### config.mk
export PLATFORM = asap7
export DESIGN_NAME = updown_count_monitor
export DESIGN_NICKNAME = d
export VERILOG_FILES = /design/src/rtl/updown_pkg.sv /design/src/rtl/updown_step_classifier.sv /design/src/rtl/updown_count_monitor.sv
export SDC_FILE = /design/constraint.sdc
export NUM_CORES = 1
export LEC_CHECK = 0
export ABC_AREA = 0
export BUFFER_PORTS_ARGS = -buffer_cell BUFx2_ASAP7_75t_R
export CAP_MARGIN = 20
export CELL_PAD_IN_SITES_DETAIL_PLACEMENT = 1
export CELL_PAD_IN_SITES_GLOBAL_PLACEMENT = 1
export CORE_MARGIN = 1.2
export CORE_UTILIZATION = 47
export CORNER = BC
export DETAILED_ROUTE_END_ITERATION = 10
export GPL_ROUTABILITY_DRIVEN = 0
export PLACE_DENSITY = 0.84
export SETUP_SLACK_MARGIN = 20.0
export SYNTH_ARGS = -nofsm -noshare
export SYNTH_HDL_FRONTEND = slang
export SYNTH_HIERARCHICAL = 1
export SYNTH_MINIMUM_KEEP_SIZE = 0
export SYNTH_SLANG_ARGS = --single-unit
export TNS_END_PERCENT = 100
### constraint.sdc
# times in ps, capacitances in fF
create_clock -name Clk -period 900 [get_ports Clk]
set_input_delay 0 -clock Clk [delete_from_list [all_inputs] [get_ports Clk]]
set_output_delay 0 -clock Clk [all_outputs]
set_load 5 [all_outputs]
### src/rtl/updown_pkg.sv
// Shared definitions for the up/down counter and its receive-side monitor:
// tracking states, step classes and the default counter width.
package updown_pkg;

  localparam int COUNT_WIDTH = 6;

  typedef enum logic [2:0] {
    EMPTY,
    IDLE,
    UP,
    DOWN,
    FAULT
  } state_t;

  typedef enum logic [1:0] {
    STAY,
    INC,
    DEC,
    JUMP
  } step_t;

endpackage

### src/rtl/updown_step_classifier.sv
// Combinational classifier: compares the previous and current count samples and
// reports the modular step class plus wrap-around flags.
module updown_step_classifier
  import updown_pkg::*;
#(
  parameter int WIDTH = COUNT_WIDTH
) (
  input  logic [WIDTH-1:0] i_prev,
  input  logic [WIDTH-1:0] i_count,
  output logic [1:0]       o_step,
  output logic             o_wrapUp,
  output logic             o_wrapDown
);

  logic [WIDTH-1:0] w_diff;
  step_t            w_step;

  assign w_diff = i_count - i_prev;

  // The modulo-2^WIDTH difference falls out of plain unsigned subtraction
  always_comb begin
    w_step = JUMP;
    if (w_diff == '0) begin
      w_step = STAY;
    end else if (w_diff == WIDTH'(1)) begin
      w_step = INC;
    end else if (w_diff == '1) begin
      w_step = DEC;
    end
  end

  assign o_step     = w_step;
  assign o_wrapUp   = (w_step == INC) && (i_prev == '1);
  assign o_wrapDown = (w_step == DEC) && (i_prev == '0);

endmodule

### src/rtl/updown_count_monitor.sv
// Observes an up/down counter's output and reconstructs its direction, wrap events
// and a saturating net wrap tally; any illegal step latches a sticky fault.
module updown_count_monitor
  import updown_pkg::*;
#(
  parameter int WIDTH       = COUNT_WIDTH,
  parameter int WRAP_W      = 8,
  parameter int STALL_LIMIT = 4
) (
  input  logic              Clk,
  input  logic              reset,
  input  logic              Sample,
  input  logic [WIDTH-1:0]  CountIn,
  input  logic              ErrClear,
  output logic              Dir,
  output logic              DirValid,
  output logic              WrapUp,
  output logic              WrapDown,
  output logic              Reversal,
  output logic [WRAP_W-1:0] WrapCount,
  output logic              Fault
);

  localparam int                STALL_W    = $clog2(STALL_LIMIT + 1);
  localparam logic [STALL_W-1:0] STALL_MAX  = STALL_W'(STALL_LIMIT);
  localparam logic [STALL_W-1:0] STALL_LAST = STALL_W'(STALL_LIMIT - 1);
  localparam logic [WRAP_W-1:0]  TALLY_MAX  = {1'b0, {(WRAP_W-1){1'b1}}};
  localparam logic [WRAP_W-1:0]  TALLY_MIN  = {1'b1, {(WRAP_W-1){1'b0}}};

  state_t             r_state;
  logic [WIDTH-1:0]   r_prev;
  logic [STALL_W-1:0] r_stallCnt;
  logic [1:0]         w_stepRaw;
  step_t              w_step;
  logic               w_wrapUp;
  logic               w_wrapDown;

  updown_step_classifier #(
    .WIDTH(WIDTH)
  ) u_classifier (
    .i_prev    (r_prev),
    .i_count   (CountIn),
    .o_step    (w_stepRaw),
    .o_wrapUp  (w_wrapUp),
    .o_wrapDown(w_wrapDown)
  );

  assign w_step = step_t'(w_stepRaw);

  // Tracking FSM; every output is a register updated alongside the state
  always_ff @(posedge Clk) begin
    if (reset) begin
      r_state    <= EMPTY;
      r_prev     <= '0;
      r_stallCnt <= '0;
      Dir        <= 1'b0;
      DirValid   <= 1'b0;
      WrapUp     <= 1'b0;
      WrapDown   <= 1'b0;
      Reversal   <= 1'b0;
      WrapCount  <= '0;
      Fault      <= 1'b0;
    end else begin
      WrapUp   <= 1'b0;
      WrapDown <= 1'b0;
      Reversal <= 1'b0;
      case (r_state)
        EMPTY: begin
          if (Sample) begin
            r_prev     <= CountIn;
            r_stallCnt <= '0;
            r_state    <= IDLE;
          end
        end
        FAULT: begin
          if (Sample) begin
            r_prev <= CountIn;
          end
          if (ErrClear) begin
            Fault   <= 1'b0;
            r_state <= EMPTY;
          end
        end
        default: begin
          if (Sample) begin
            r_prev <= CountIn;
            case (w_step)
              INC: begin
                r_state    <= UP;
                r_stallCnt <= '0;
                Dir        <= 1'b1;
                DirValid   <= 1'b1;
                Reversal   <= (r_state == DOWN);
                if (w_wrapUp) begin
                  WrapUp <= 1'b1;
                  if (WrapCount != TALLY_MAX) begin
                    WrapCount <= WrapCount + WRAP_W'(1);
                  end
                end
              end
              DEC: begin
                r_state    <= DOWN;
                r_stallCnt <= '0;
                Dir        <= 1'b0;
                DirValid   <= 1'b1;
                Reversal   <= (r_state == UP);
                if (w_wrapDown) begin
                  WrapDown <= 1'b1;
                  if (WrapCount != TALLY_MIN) begin
                    WrapCount <= WrapCount - WRAP_W'(1);
                  end
                end
              end
              STAY: begin
                // The stall count parks at the limit so IDLE persists until movement resumes
                if (r_stallCnt >= STALL_LAST) begin
                  r_stallCnt <= STALL_MAX;
                  r_state    <= IDLE;
                  DirValid   <= 1'b0;
                end else begin
                  r_stallCnt <= r_stallCnt + STALL_W'(1);
                end
              end
              default: begin
                r_state  <= FAULT;
                Fault    <= 1'b1;
                DirValid <= 1'b0;
              end
            endcase
          end
        end
      endcase
    end
  end

endmodule
# After elaboration in Yosys (flattened, before gate mapping)

Cells that the tools add are included.

Output and inout bits: 14
Logic and storage cells: 90
Bits of input ports: 10
Bits in registers: 26

$add $sub $neg: 4
Magnitude comparators: 1
Reductions and logical operators: 21
Bitwise logic cells: 6
Multiplexer cells: 29
Equality and inequality tests: 19

Operators by type and width:

| kind                                                  | number |
|---|---|
| 2-to-1 mux 8 bit                                      | 4 |
| 2-to-1 mux 3 bit                                      | 7 |
| one-hot mux 3 bit (2 select lines)                    | 3 |
| one-hot mux 8 bit (2 select lines)                    | 1 |
| equality test 6 bit, second input constant            | 2 |
| logical NOT 6 bit                                     | 2 |
| inequality test 2 bit, second input constant          | 5 |
| OR reduction 5 bit                                    | 2 |
| one-hot mux 3 bit (3 select lines)                    | 1 |
| AND reduction 3 bit                                   | 3 |
| adder 8 x 1 -> 8 bit, second input constant           | 1 |
| inequality test 8 x 7 -> 1 bit, second input constant | 1 |
| inequality test 8 bit, second input constant          | 1 |
| one-hot mux 1 bit (2 select lines)                    | 4 |
| AND reduction 4 bit                                   | 2 |
| subtractor 8 x 1 -> 8 bit, second input constant      | 1 |
| 2-to-1 mux 1 bit                                      | 7 |
| AND reduction 7 bit                                   | 1 |
| equality test 3 x 2 -> 1 bit, second input constant   | 2 |
| equality test 6 x 1 -> 1 bit, second input constant   | 1 |
| inequality test 2 x 1 -> 1 bit, second input constant | 3 |
| inverter 1 bit                                        | 6 |
| subtractor 6 bit                                      | 1 |
| 2-to-1 mux 2 bit                                      | 2 |
| other kinds (14)                                      | 17 |

# Longest topological paths before layout

Gate-level depths: netlist of the first run.

Word-level depth: 10
Mapped depth: 18
Gate-level depth less buffers: 18

# Modules after synthesis

The synthesis of the first run kept the hierarchy.

Modules (own cells, without submodules):

| module                 | times used | area each (um2) | sequential area each (um2) | cells an instance |
|---|---|---|---|---|
| updown_count_monitor   | 1          | 23.474          | 7.582                      | 195 |
| updown_step_classifier | 1          | 5.817           | 0.000                      | 53 |

# Worst setup path before layout of the first run

Ideal clock, no wire load.

Kind: flip-flop to flip-flop
From: register r_prev[0]
To: register WrapCount[6]
Path slack: 508.6 ps
Arrival time: 381.3 ps
Library setup time: 10.1 ps
Cell stages (with the launch flop): 18
Clock period less this slack: 391.4 ps
Buffers on the path: 1
Cells stage by stage: DFFHQNx1 > INVx1 > AND2x2 > FAx1 > MAJx2 > OA211x2 > NOR2x1 > OR3x2 > OR3x2 > BUFx6f > NAND2x1 > INVx5 > FAx1 > AND3x1 > AND5x1 > AOI211x1 > OR3x1 > OA211x2

RTL lines:

| element                                                             | RTL line                                                                               | RTL |
|---|---|---|
| start, declared                                                     | updown_count_monitor.sv:31                                                             | `logic [WIDTH-1:0] r_prev;` |
| start signal, assigned                                              | updown_count_monitor.sv:70                                                             | `r_prev <= CountIn;` |
| start signal, assigned                                              | updown_count_monitor.sv:77                                                             | `r_prev <= CountIn;` |
| start signal, assigned                                              | updown_count_monitor.sv:86                                                             | `r_prev <= CountIn;` |
| subtractor 6 bit *                                                  | updown_step_classifier.sv:18                                                           | `assign w_diff = i_count - i_prev;` |
| equality test 6 x 1 -> 1 bit                                        | updown_step_classifier.sv:25                                                           | `end else if (w_diff == WIDTH'(1)) begin` |
| 2-to-1 mux 2 bit                                                    | updown_step_classifier.sv:25                                                           |  |
| 2-to-1 mux 2 bit *                                                  | updown_step_classifier.sv:23                                                           | `if (w_diff == '0) begin` |
| via w_step[1]                                                       | updown_count_monitor.sv:34                                                             | `step_t w_step;` |
| equality test 2 bit or equality test 2 x 1 -> 1 bit (tied branches) | updown_step_classifier.sv:34, updown_count_monitor.sv:87, updown_step_classifier.sv:33 |  |
| logical AND 1 bit, on equally long branches                         | updown_step_classifier.sv:34, updown_step_classifier.sv:33                             |  |
| inequality test 2 x 1 -> 1 bit (no line)                            | -                                                                                      |  |
| AND reduction 7 bit (no line)                                       | -                                                                                      |  |
| end signal, assigned                                                | updown_count_monitor.sv:97                                                             | `WrapCount <= WrapCount + WRAP_W'(1);` |
| end signal, assigned                                                | updown_count_monitor.sv:110                                                            | `WrapCount <= WrapCount - WRAP_W'(1);` |
| end, declared                                                       | updown_count_monitor.sv:20                                                             | `output logic [WRAP_W-1:0] WrapCount,` |

Mark *: on every way through the listed nets, which the timed path passes. The rest lies on a longest branch.
A chain may end at the register's enable or synchronous reset.

# Worst setup path after layout of the first run

From: register r_prev[0]
To: register WrapCount[6]

Longest elaborated chain between the ends: 9

Ends and longest elaborated chain:

| element                                                             | RTL line                                                                               | RTL |
|---|---|---|
| subtractor 6 bit *                                                  | updown_step_classifier.sv:18                                                           |  |
| equality test 6 bit                                                 | updown_step_classifier.sv:27                                                           | `end else if (w_diff == '1) begin` |
| 2-to-1 mux 1 bit                                                    | updown_step_classifier.sv:27                                                           |  |
| 2-to-1 mux 2 bit                                                    | updown_step_classifier.sv:25                                                           |  |
| 2-to-1 mux 2 bit *                                                  | updown_step_classifier.sv:23                                                           |  |
| via w_step[0]                                                       | updown_count_monitor.sv:34                                                             |  |
| equality test 2 bit or equality test 2 x 1 -> 1 bit (tied branches) | updown_step_classifier.sv:34, updown_count_monitor.sv:87, updown_step_classifier.sv:33 |  |
| logical AND 1 bit, on equally long branches                         | updown_step_classifier.sv:34, updown_step_classifier.sv:33                             |  |
| inequality test 2 x 1 -> 1 bit (no line)                            | -                                                                                      |  |
| AND reduction 7 bit (no line)                                       | -                                                                                      |  |

Marked as above.

==> impl_metrics.json, run 1 <==
{
  "outcome": "complete, but fails checks",
  "failed_checks": "hold timing",
  "grt.total_usage_pct": 6.59,
  "boundaryPins": 24,
  "fp.dieW_microns": 10.3,
  "num-nets-final": 285,
  "route.detailed.drc": 0,
  "maximum_number_of_pins_on_one_net_before_global_route_repair": 23,
  "power.share.switching_pct": 34.7,
  "route.final.wire_length_microns": 571,
  "initial_core_utilization_pct": 49.5,
  "clock_tree.htree_level_count": 1,
  "unrepaired_setup_endpoints_after_global_routing": "no",
  "max_clock_freq_ghz": 2.31,
  "max-vdd-ir-drop_uv": 819,
  "detailroute.via_count": 2169,
  "floorplan.die_area_sq_um": 106,
  "detailed_place_hpwl_microns": 438,
  "timing_worst_setup_path_type": "reg -> reg",
  "total_switching_power_mw": 0.0378,
  "cp.arrival_ps": 471,
  "yosysSeqAreaShare_pct": 25.9,
  "p_seq_share_pct": 45.3,
  "ant_nets": 0,
  "via_count_of_the_first_global_routing_pass": 2155,
  "post_dp_cell_area_sq_um": 31.3,
  "syn_area_per_cell_sq_um": 0.118,
  "worstPathRequired_ps": 939,
  "num_rows": 28,
  "pwr-share-clk_pct": 18.9,
  "most-common-layout-cells": "44 x INVx1, 34 x BUFx2, 26 x DFFHQNx1",
  "numPortBuffers": 23,
  "placed_cells_incl_taps": 316,
  "setup.worst_path.start_class": "flop",
  "slew_headroom_pct": 78.0,
  "routedWlPerCell_microns": 1.74,
  "power_density_mw_per_mm2": 3390,
  "resized_cells_post_cts": 0,
  "cts.root.buffer_cell": "BUFx2",
  "crit_path_max_fanout": 11,
  "detail_route.first_pass.iterations": 4,
  "netlist-cell-type-count": 45,
  "timing.final.hold_violations": 1,
  "hold_path.class": "in -> reg",
  "cts_tree": "built",
  "finalWorstPathRequiredPeriod_ps": 432,
  "totalNegativeSetupSlack_ps": 0,
  "layout-drive-gt1-share_pct": 37.9,
  "timing.final.max_slew_violations": 0,
  "worst_clock_skew_ps": 4.89,
  "final_common_cell": "INVx1",
  "tritoncts.num_buffers": 3,
  "clockBufferDepth": 2,
  "timing_worst_slew_pin_value_ps": 70.6,
  "ys_ff_latch": 26,
  "netlist.area_leader.share_pct": 25.9,
  "synth_to_layout_area_growth_pct": 9.76,
  "leakagePower_nw": 20.9,
  "tritoncts_num_sinks": 26,
  "clkTransAtPathRegs_ps": 38,
  "post-route-period-util_pct": 48.0,
  "hold-worst-slack_ps": -0.455,
  "floorplan.die.height_microns": 10.3,
  "core-area_sq_um": 59.2,
  "yosys_warnings": 33,
  "clk-insertion-delay-late_ps": 40,
  "cts_post_setup_buffers_inserted": 0,
  "route.detailed.vias_per_inst": 6.61,
  "first_pass_grt_wire_length_microns": 951,
  "syn_nets": 260,
  "synth.top_cells.by_area": "DFFHQNx1 26%, INVx1 6.6%, OA211x2 5.2%, XNOR2x2 4.9%, NAND2x1 4.8%",
  "design_area_sq_um": 32.1,
  "holdBufCountCts": 8,
  "synth.largest_area_cell": "DFFHQNx1",
  "diode_insertion_count_for_antenna_repair": 0,
  "cell_internal_pwr_mw": 0.0711,
  "dr.first_iter.drc_count": 46,
  "total_congestion_overflow": 0,
  "drv_cap": 0,
  "n_fill_cell": 477,
  "power_frac_comb_pct": 35.9,
  "finish.cell_count_without_fillers": 328,
  "finalSetupViolations": 0,
  "netlist_instances": 248,
  "critical_path.endpoint_type": "flop",
  "synthesis.area_sq_um": 29.3
}
through the flow:
| step | setup slack (ps) | hold WS [ps] | utilization [%] | total power, mW |
|---|---|---|---|---|
| 2_1_floorplan | 509 | 12.2 | - | 0.0859 |
| 3_3_place_gp | 474 | 20.9 | 52.8 | 0.0888 |
| 3_5_place_dp | 468 | 21.0 | 52.8 | 0.0892 |
| 4_1_cts | 469 | 0.654 | 54.3 | 0.109 |
| 5_1_grt | 449 | 0.419 | 54.3 | 0.112 |
| 6_report | 468 | -0.455 | 54.3 | 0.109 |
routing by layer:
metal | vias up | track usage (%) | routed length [microns] | share of wire [%]
M1 | 889 | - | - | -
M2 | 1187 | 14.6 | 234 | 41
M3 | 83 | 14.2 | 298 | 52
M4 | 10 | 1.15 | 28 | 4.9
M5 | 0 | 1.58 | 10 | 1.8
M6 | 0 | 0 | 0 | 0
M7 | - | 0 | 0 | 0
state kept, by name (all words and copies together) (netlist names):
register / count
WrapCount: 8
WrapUp: 1
Reversal: 1
Dir: 1
r_stallCnt: 3
r_prev: 6
Fault: 1
DirValid: 1
r_state: 3
WrapDown: 1
kinds of logic (layout without fill, tap and decap cells):
| group | after synthesis | count (layout) | synth area share, % |
|---|---|---|---|
| DFF | 26 | 26 | 25.9 |
| xor gates and xnor gates | 14 | 14 | 7.77 |
| and+or+nand+nor | 92 | 92 | 30.4 |
| buffers and inverters | 60 | 84 | 12.4 |
| AOI/OAI and AO/OA | 51 | 51 | 20.8 |
| adders and majority gates | 5 | 5 | 2.74 |
layout make-up:
| type | instances | area, sq um | share of cell area, % |
|---|---|---|---|
| clock inverter | 1 | 0.0729 | 0.227 |
| inverter | 49 | 2.32 | 7.21 |
| tap | 56 | 1.63 | 5.08 |
| clock buffer | 3 | 0.219 | 0.680 |
| timing repair buffer | 31 | 2.26 | 7.03 |
| sequential | 26 | 7.58 | 23.6 |
| multi-input combinational | 162 | 18.1 | 56.2 |
worst paths after layout:
kind,from,depth (start not counted),slack (ps),to
worst min-delay path,reset,4,-0.5,DirValid
worst min register to register,Fault,2,54,Fault
worst max-delay path,r_prev[0],18,468,WrapCount[6]
worst max register to register,r_prev[0],18,468,WrapCount[6]
worst max-delay path, stage by stage (launching register included):
cell and delay [ps]:
DFFHQNx1 40, INVx1 20, AND2x2 22, FAx1 18, MAJx2 26, OA211x2 23, NOR2x1 9, OR3x2 18
NOR3x1 14, NOR2x1 33, INVx1 22, NAND2x1 30, INVx5 14, FAx1 25, AND3x1 26, AND5x1 32
AOI211x1 9, OR3x1 22, OA211x2 25
power by group through the flow:
| stage | combinational, mW | sequential, mW | clock (mW) |
|---|---|---|---|
| floorplan | 0.0360 | 0.0500 | 0 |
| global placement | 0.0379 | 0.0509 | 0 |
| detailed placement | 0.0383 | 0.0509 | 0 |
| CTS | 0.0392 | 0.0493 | 0.0202 |
| global route | 0.0410 | 0.0495 | 0.0214 |
| finish | 0.0391 | 0.0493 | 0.0206 |
cell usage after synthesis (all sizes together):
cell type,instances
MAJ,3
AO22,2
AND2,10
FA,2
INV,49
OR4,7
AND4,6
AOI211,2
AO32,2
XNOR2,10
NOR3,3
OR2,6
AOI22,2
NAND2,17
OAI21,5
BUF,11
OA222,1
OA211,13
NAND3,1
DFFHQN,26
OA31,1
OR3,10
AND3,14
AOI21,1
AND5,7
NOR2,10
OR5,1
AO221,3
OAI22,1
AO21,7
OA21,11
XOR2,4
Power figures use the tool's default switching activity.
==> run 2: changes to the inputs <==
- CORE_UTILIZATION: 47 -> 42
- PLACE_DENSITY: 0.84 -> 0.79
- clock period: 900 -> 379 ps (I/O delays scaled with it)
==> run 2 against run 1 <==
Effect of this change:
- the run now ends clean
- clock skew decreased by 1.7 ps
- combinational power increased by 150%
- die area increased by 9.1%
- via count increased by 3.0%
- non-clock buffer count increased by 17
- global-route usage decreased by 0.087 points
- final area increased by 5.7%
- clock power increased by 130%
- critical endpoint unchanged
- largest cell class unchanged
- highest routed layer unchanged
==> impl_metrics.json, run 2 (synthesis gave the netlist of run 1 again) <==
{
  "worst_clock_skew_ps": 3.22,
  "detail_route.first_pass.iterations": 4,
  "totalNegativeSetupSlack_ps": 0,
  "largest-register": "WrapCount",
  "routedWlPerCell_microns": 1.72,
  "core-area_sq_um": 66.9,
  "maximum_number_of_pins_on_one_net_before_global_route_repair": 23,
  "totalPowerFinal_mw": 0.262,
  "max_clock_freq_ghz": 2.78,
  "hold_path.class": "in -> reg",
  "fp.dieW_microns": 10.8,
  "final_common_cell": "INVx1",
  "min_delay_path_depth": 4,
  "num-nets-final": 302,
  "cp_num_cells": 16,
  "synth_to_layout_area_growth_pct": 16.0,
  "grt.total_usage_pct": 6.51,
  "max-vdd-ir-drop_uv": 1910,
  "timing.final.max_slew_violations": 0,
  "setup.worst_path.start_class": "flop",
  "diode_insertion_count_for_antenna_repair": 0,
  "boundaryPins": 24,
  "clock_tree.htree_level_count": 1,
  "most-common-layout-cells": "41 x INVx1, 34 x BUFx2, 26 x DFFHQNx1",
  "dr.first_iter.drc_count": 62,
  "crit_buf_inv": 3,
  "max_stage_delay_ps": 44,
  "design_area_sq_um": 34.0,
  "worstPathCellList": "INVx2 > AND2x4 > FAx1 > MAJx2 > OA211x2 > NOR2x1 > OR3x2 > OR3x2 > NAND2x2 > INVx5 > FAx1 > INVx1 > OA211x2 > AO32x1 > OR3x1 > OA211x2",
  "detailed_place_hpwl_microns": 449,
  "critical_path.slowest_cell": "DFFHQNx1",
  "power_density_mw_per_mm2": 7710,
  "via_count_of_the_first_global_routing_pass": 2133,
  "tritoncts.num_buffers": 3,
  "layout-drive-gt1-share_pct": 42.9,
  "floorplan.die_area_sq_um": 116,
  "cts.root.buffer_cell": "BUFx2",
  "cts_tree": "built",
  "num_rows": 30,
  "critical_path.endpoint_type": "flop",
  "timing_worst_slew_pin_value_ps": 72.1,
  "layout_top_registers": "WrapCount: 8 flops, r_prev: 6 flops",
  "post_dp_cell_area_sq_um": 31.9,
  "finalSetupViolations": 0,
  "cp.arrival_ps": 399,
  "route.detailed.vias_per_inst": 6.40,
  "post-route-period-util_pct": 95.0,
  "max_reg_flops": 8,
  "unrepaired_setup_endpoints_after_global_routing": "yes",
  "crit_family": "simple AND/OR/NAND/NOR gates",
  "crit_path_max_fanout": 4,
  "timing_worst_setup_path_type": "reg -> reg",
  "ant_nets": 0,
  "clk-insertion-delay-late_ps": 38,
  "first_pass_grt_wire_length_microns": 979,
  "initial_core_utilization_pct": 43.8,
  "clockBufferDepth": 2,
  "timing.final.hold_violations": 0,
  "leakagePower_nw": 23.5,
  "finalWorstPathRequiredPeriod_ps": 360,
  "route.final.wire_length_microns": 601,
  "utilization_pct": 50.8,
  "route.detailed.drc": 0,
  "floorplan.die.height_microns": 10.8,
  "outcome": "completed",
  "worstPathRequired_ps": 418,
  "clkTransAtPathRegs_ps": 36,
  "timing.reg2reg.worst_path_depth": 16,
  "numPortBuffers": 23,
  "drv_cap": 0,
  "slew_headroom_pct": 77.5,
  "cpMostUsedCell": "OA211x2",
  "detailroute.via_count": 2233,
  "tritoncts_num_sinks": 26,
  "total_congestion_overflow": 0
}
[run 2: changes by cell type in the layout (fill, tap and decap cells not counted), sizes merged]
cell | before | now
BUF | 34 | 51
[run 2: worst min-delay path, cell delays in order]
cell,delay (ps)
BUFx2,16
INVx1,7
NAND2x1,5
OA211x2,24
[run 2: repair_timing]
action	4_1_cts	5_1_grt
hold buffers	8	0
setup buffers	4	8
pin swaps	8	13
hold endpoints to repair	18	0
gates resized for setup	2	1
setup endpoints to repair	1	6
[run 2: through the flow]
step                      hold slack, ps  cells  setup slack, ps
after floorplan                     12.2    248             1.68
after CTS                          0.597    341             19.3
after global placement              21.2    325             14.1
after detailed placement            21.1    325             7.50
after global routing               0.726    349             5.33
final                              0.863    349             18.9
[run 2: cell type report]
| type | count | area (sq um) |
|---|---|---|
| fill | 488 | 33.0 |
| multi-input combinational | 162 | 18.2 |
| sequential | 26 | 7.58 |
| timing repair buffer | 48 | 3.81 |
| inverter | 49 | 2.36 |
| tap | 60 | 1.75 |
| clock buffer | 3 | 0.219 |
| clock inverter | 1 | 0.0729 |
[run 2: final timing paths]
check / startpoint / to / slack (ps)
worst max-delay path: r_prev[0] / WrapCount[6] / 19
worst min-delay path: CountIn[4] / r_prev[4] / 0.9
worst max register to register: r_prev[0] / WrapCount[6] / 19
worst min register to register: r_stallCnt[2] / r_stallCnt[2] / 54
[run 2: power breakdown]
| group | switching [mW] | leakage (nW) | internal, mW |
|---|---|---|---|
| Clock | 0.0348 | 0.179 | 0.0126 |
| Sequential | 0.00610 | 4.25 | 0.111 |
| Combinational | 0.0489 | 19.1 | 0.0485 |
| Total | 0.0899 | 23.5 | 0.172 |
[run 2: layer usage]
layer / routed length, microns / vias to the layer above / share of wire [%] / GRT usage (%)
M7: 0 / - / 0 / 0
M6: 0 / 0 / 0 / 0
M5: 15 / 0 / 2.5 / 1.81
M4: 35 / 12 / 5.8 / 0.998
M3: 311 / 87 / 52 / 13.7
M2: 239 / 1211 / 40 / 14.7
M1: - / 923 / - / -
==> run 3: changes to the inputs <==
- CORE_ASPECT_RATIO: unset -> 1.4
==> run 3 against run 2 <==
Effect of this change:
- hold slack improved by 0.050 ps
- critical path depth did not move
- sequential power barely moved
- sequential share of layout area fell by 0.21 points
- utilization fell by 0.12 points
==> impl_metrics.json, run 3 (synthesis gave the netlist of run 1 again) <==
{
  "finalSetupViolations": 0,
  "unrepaired_setup_endpoints_after_global_routing": "yes",
  "cp.arrival_ps": 398,
  "drv_cap": 0,
  "crit_family": "simple AND/OR/NAND/NOR gates",
  "timing_worst_setup_path_type": "reg -> reg",
  "totalNegativeSetupSlack_ps": 0,
  "route.final.wire_length_microns": 621,
  "detailroute.wirelength.m3_microns": 350,
  "core-area_sq_um": 67.7,
  "finalWorstPathRequiredPeriod_ps": 360,
  "boundaryPins": 24,
  "route.detailed.vias_per_inst": 6.35,
  "post-route-period-util_pct": 94.9,
  "route.detailed.drc": 0,
  "leakagePower_nw": 23.3,
  "crit_start": "r_prev[0]",
  "cts.root.buffer_cell": "BUFx2",
  "crit_path_max_fanout": 4,
  "timing.final.hold_violations": 0,
  "power_density_mw_per_mm2": 7640,
  "design_area_sq_um": 34.3,
  "num-nets-final": 302,
  "fp.dieW_microns": 9.46,
  "finish.cell_count_without_fillers": 361,
  "setup.worst_path.start_class": "flop",
  "detailed_place_hpwl_microns": 464,
  "final_common_cell": "INVx1",
  "synth_to_layout_area_growth_pct": 17.1,
  "drt-m2-wl_microns": 222,
  "regToRegStartpoint": "r_prev[0]",
  "critical_path.endpoint_type": "flop",
  "cpMostUsedCell": "OA211x2",
  "largest-register": "WrapCount",
  "num_rows": 36,
  "layout_top_registers": "WrapCount: 8 flops, r_prev: 6 flops",
  "dr.first_iter.drc_count": 36,
  "hold_path.class": "in -> reg",
  "max_clock_freq_ghz": 2.78,
  "initial_core_utilization_pct": 43.3,
  "clockBufferDepth": 2,
  "via_count_of_the_first_global_routing_pass": 2197,
  "timing.final.max_slew_violations": 0,
  "floorplan.die.height_microns": 12.3,
  "outcome": "completed",
  "crit_buf_inv": 3,
  "post_dp_cell_area_sq_um": 32.3,
  "utilization_pct": 50.6,
  "diode_insertion_count_for_antenna_repair": 0,
  "min-delay-start": "reset",
  "worstPathRequired_ps": 417,
  "timing_worst_slew_pin_value_ps": 72.7,
  "slew_headroom_pct": 77.3,
  "worstPathCellList": "INVx2 > AND2x4 > FAx1 > MAJx2 > OA211x2 > NOR2x1 > OR3x2 > OR3x2 > NAND2x2 > INVx5 > FAx1 > INVx1 > OA211x2 > AO32x1 > OR3x1 > OA211x2",
  "ant_nets": 0,
  "max_reg_flops": 8,
  "critical_path.slowest_cell": "DFFHQNx1",
  "detail_route.first_pass.iterations": 2,
  "floorplan.die_area_sq_um": 116,
  "layout-drive-gt1-share_pct": 42.2,
  "placed_cells_incl_taps": 338,
  "most-common-layout-cells": "42 x INVx1, 35 x BUFx2, 26 x DFFHQNx1",
  "tritoncts_num_sinks": 26,
  "total_congestion_overflow": 0,
  "grt.total_usage_pct": 6.46,
  "clock_tree.htree_level_count": 1,
  "clkTransAtPathRegs_ps": 37,
  "numPortBuffers": 23,
  "first_pass_grt_wire_length_microns": 984,
  "tritoncts.num_buffers": 3,
  "worst_clock_skew_ps": 4.29,
  "cts_tree": "built",
  "max-vdd-ir-drop_uv": 1680,
  "detailroute.via_count": 2294,
  "maximum_number_of_pins_on_one_net_before_global_route_repair": 23,
  "routedWlPerCell_microns": 1.72,
  "clk-insertion-delay-late_ps": 40,
  "max_stage_delay_ps": 44,
  "wl_m4_microns": 28
}
==> run 3: repair_timing <==
| item | CTS | global route |
|---|---|---|
| setup buffers | 2 | 7 |
| gates resized for setup | 1 | 1 |
| hold buffers | 9 | 0 |
| setup endpoints to repair | 1 | 5 |
| pin swaps | 6 | 7 |
| cloned | 0 | 1 |
| hold endpoints to repair | 20 | 0 |
==> run 3: report_power, final <==
part | total [mW] | switching (mW) | internal [mW] | leakage [nW]
Clock | 0.0476 | 0.0351 | 0.0125 | 0.179
Sequential | 0.117 | 0.00612 | 0.111 | 4.25
Combinational | 0.0974 | 0.0492 | 0.0481 | 18.8
Total | 0.262 | 0.0905 | 0.172 | 23.3
==> run 3: through the flow <==
| step | hold slack (ps) | setup WS, ps | total power [mW] |
|---|---|---|---|
| floorplan | 12.2 | 1.68 | 0.204 |
| finish | 0.913 | 19.3 | 0.262 |
| global placement | 20.9 | 15.2 | 0.214 |
| detailed placement | 21.7 | 7.85 | 0.215 |
| global route | 0.0531 | 8.49 | 0.271 |
| CTS | 0.227 | 19.4 | 0.263 |
==> run 3: final cells by class <==
type | count | area, sq um
fill | 506 | 33.4
multi-input combinational | 163 | 18.3
sequential | 26 | 7.58
timing repair buffer | 47 | 3.65
inverter | 49 | 2.35
tap | 72 | 2.10
clock buffer | 3 | 0.219
clock inverter | 1 | 0.0729
==> run 3: worst paths after layout <==
kind	endpoint	slack, ps	cells past startpoint
max reg2reg	WrapCount[6]	19	16
min	DirValid	0.9	4
min reg2reg	Fault	54	2
max	WrapCount[6]	19	16
==> run 3: per-layer routing <==
metal / vias to the layer above / GRT usage (%) / share of wire (%)
M2: 1265 / 12.1 / 36
M3: 88 / 15.5 / 56
M7: - / 0 / 0
M4: 15 / 1.03 / 4.5
M5: 0 / 2.19 / 3.1
M6: 0 / 0 / 0
M1: 926 / - / -
==> run 3: tightest hold or removal path, stage by stage <==
cell and delay (ps):
BUFx2 10, BUFx2 19, BUFx2 18, NOR2x1 8
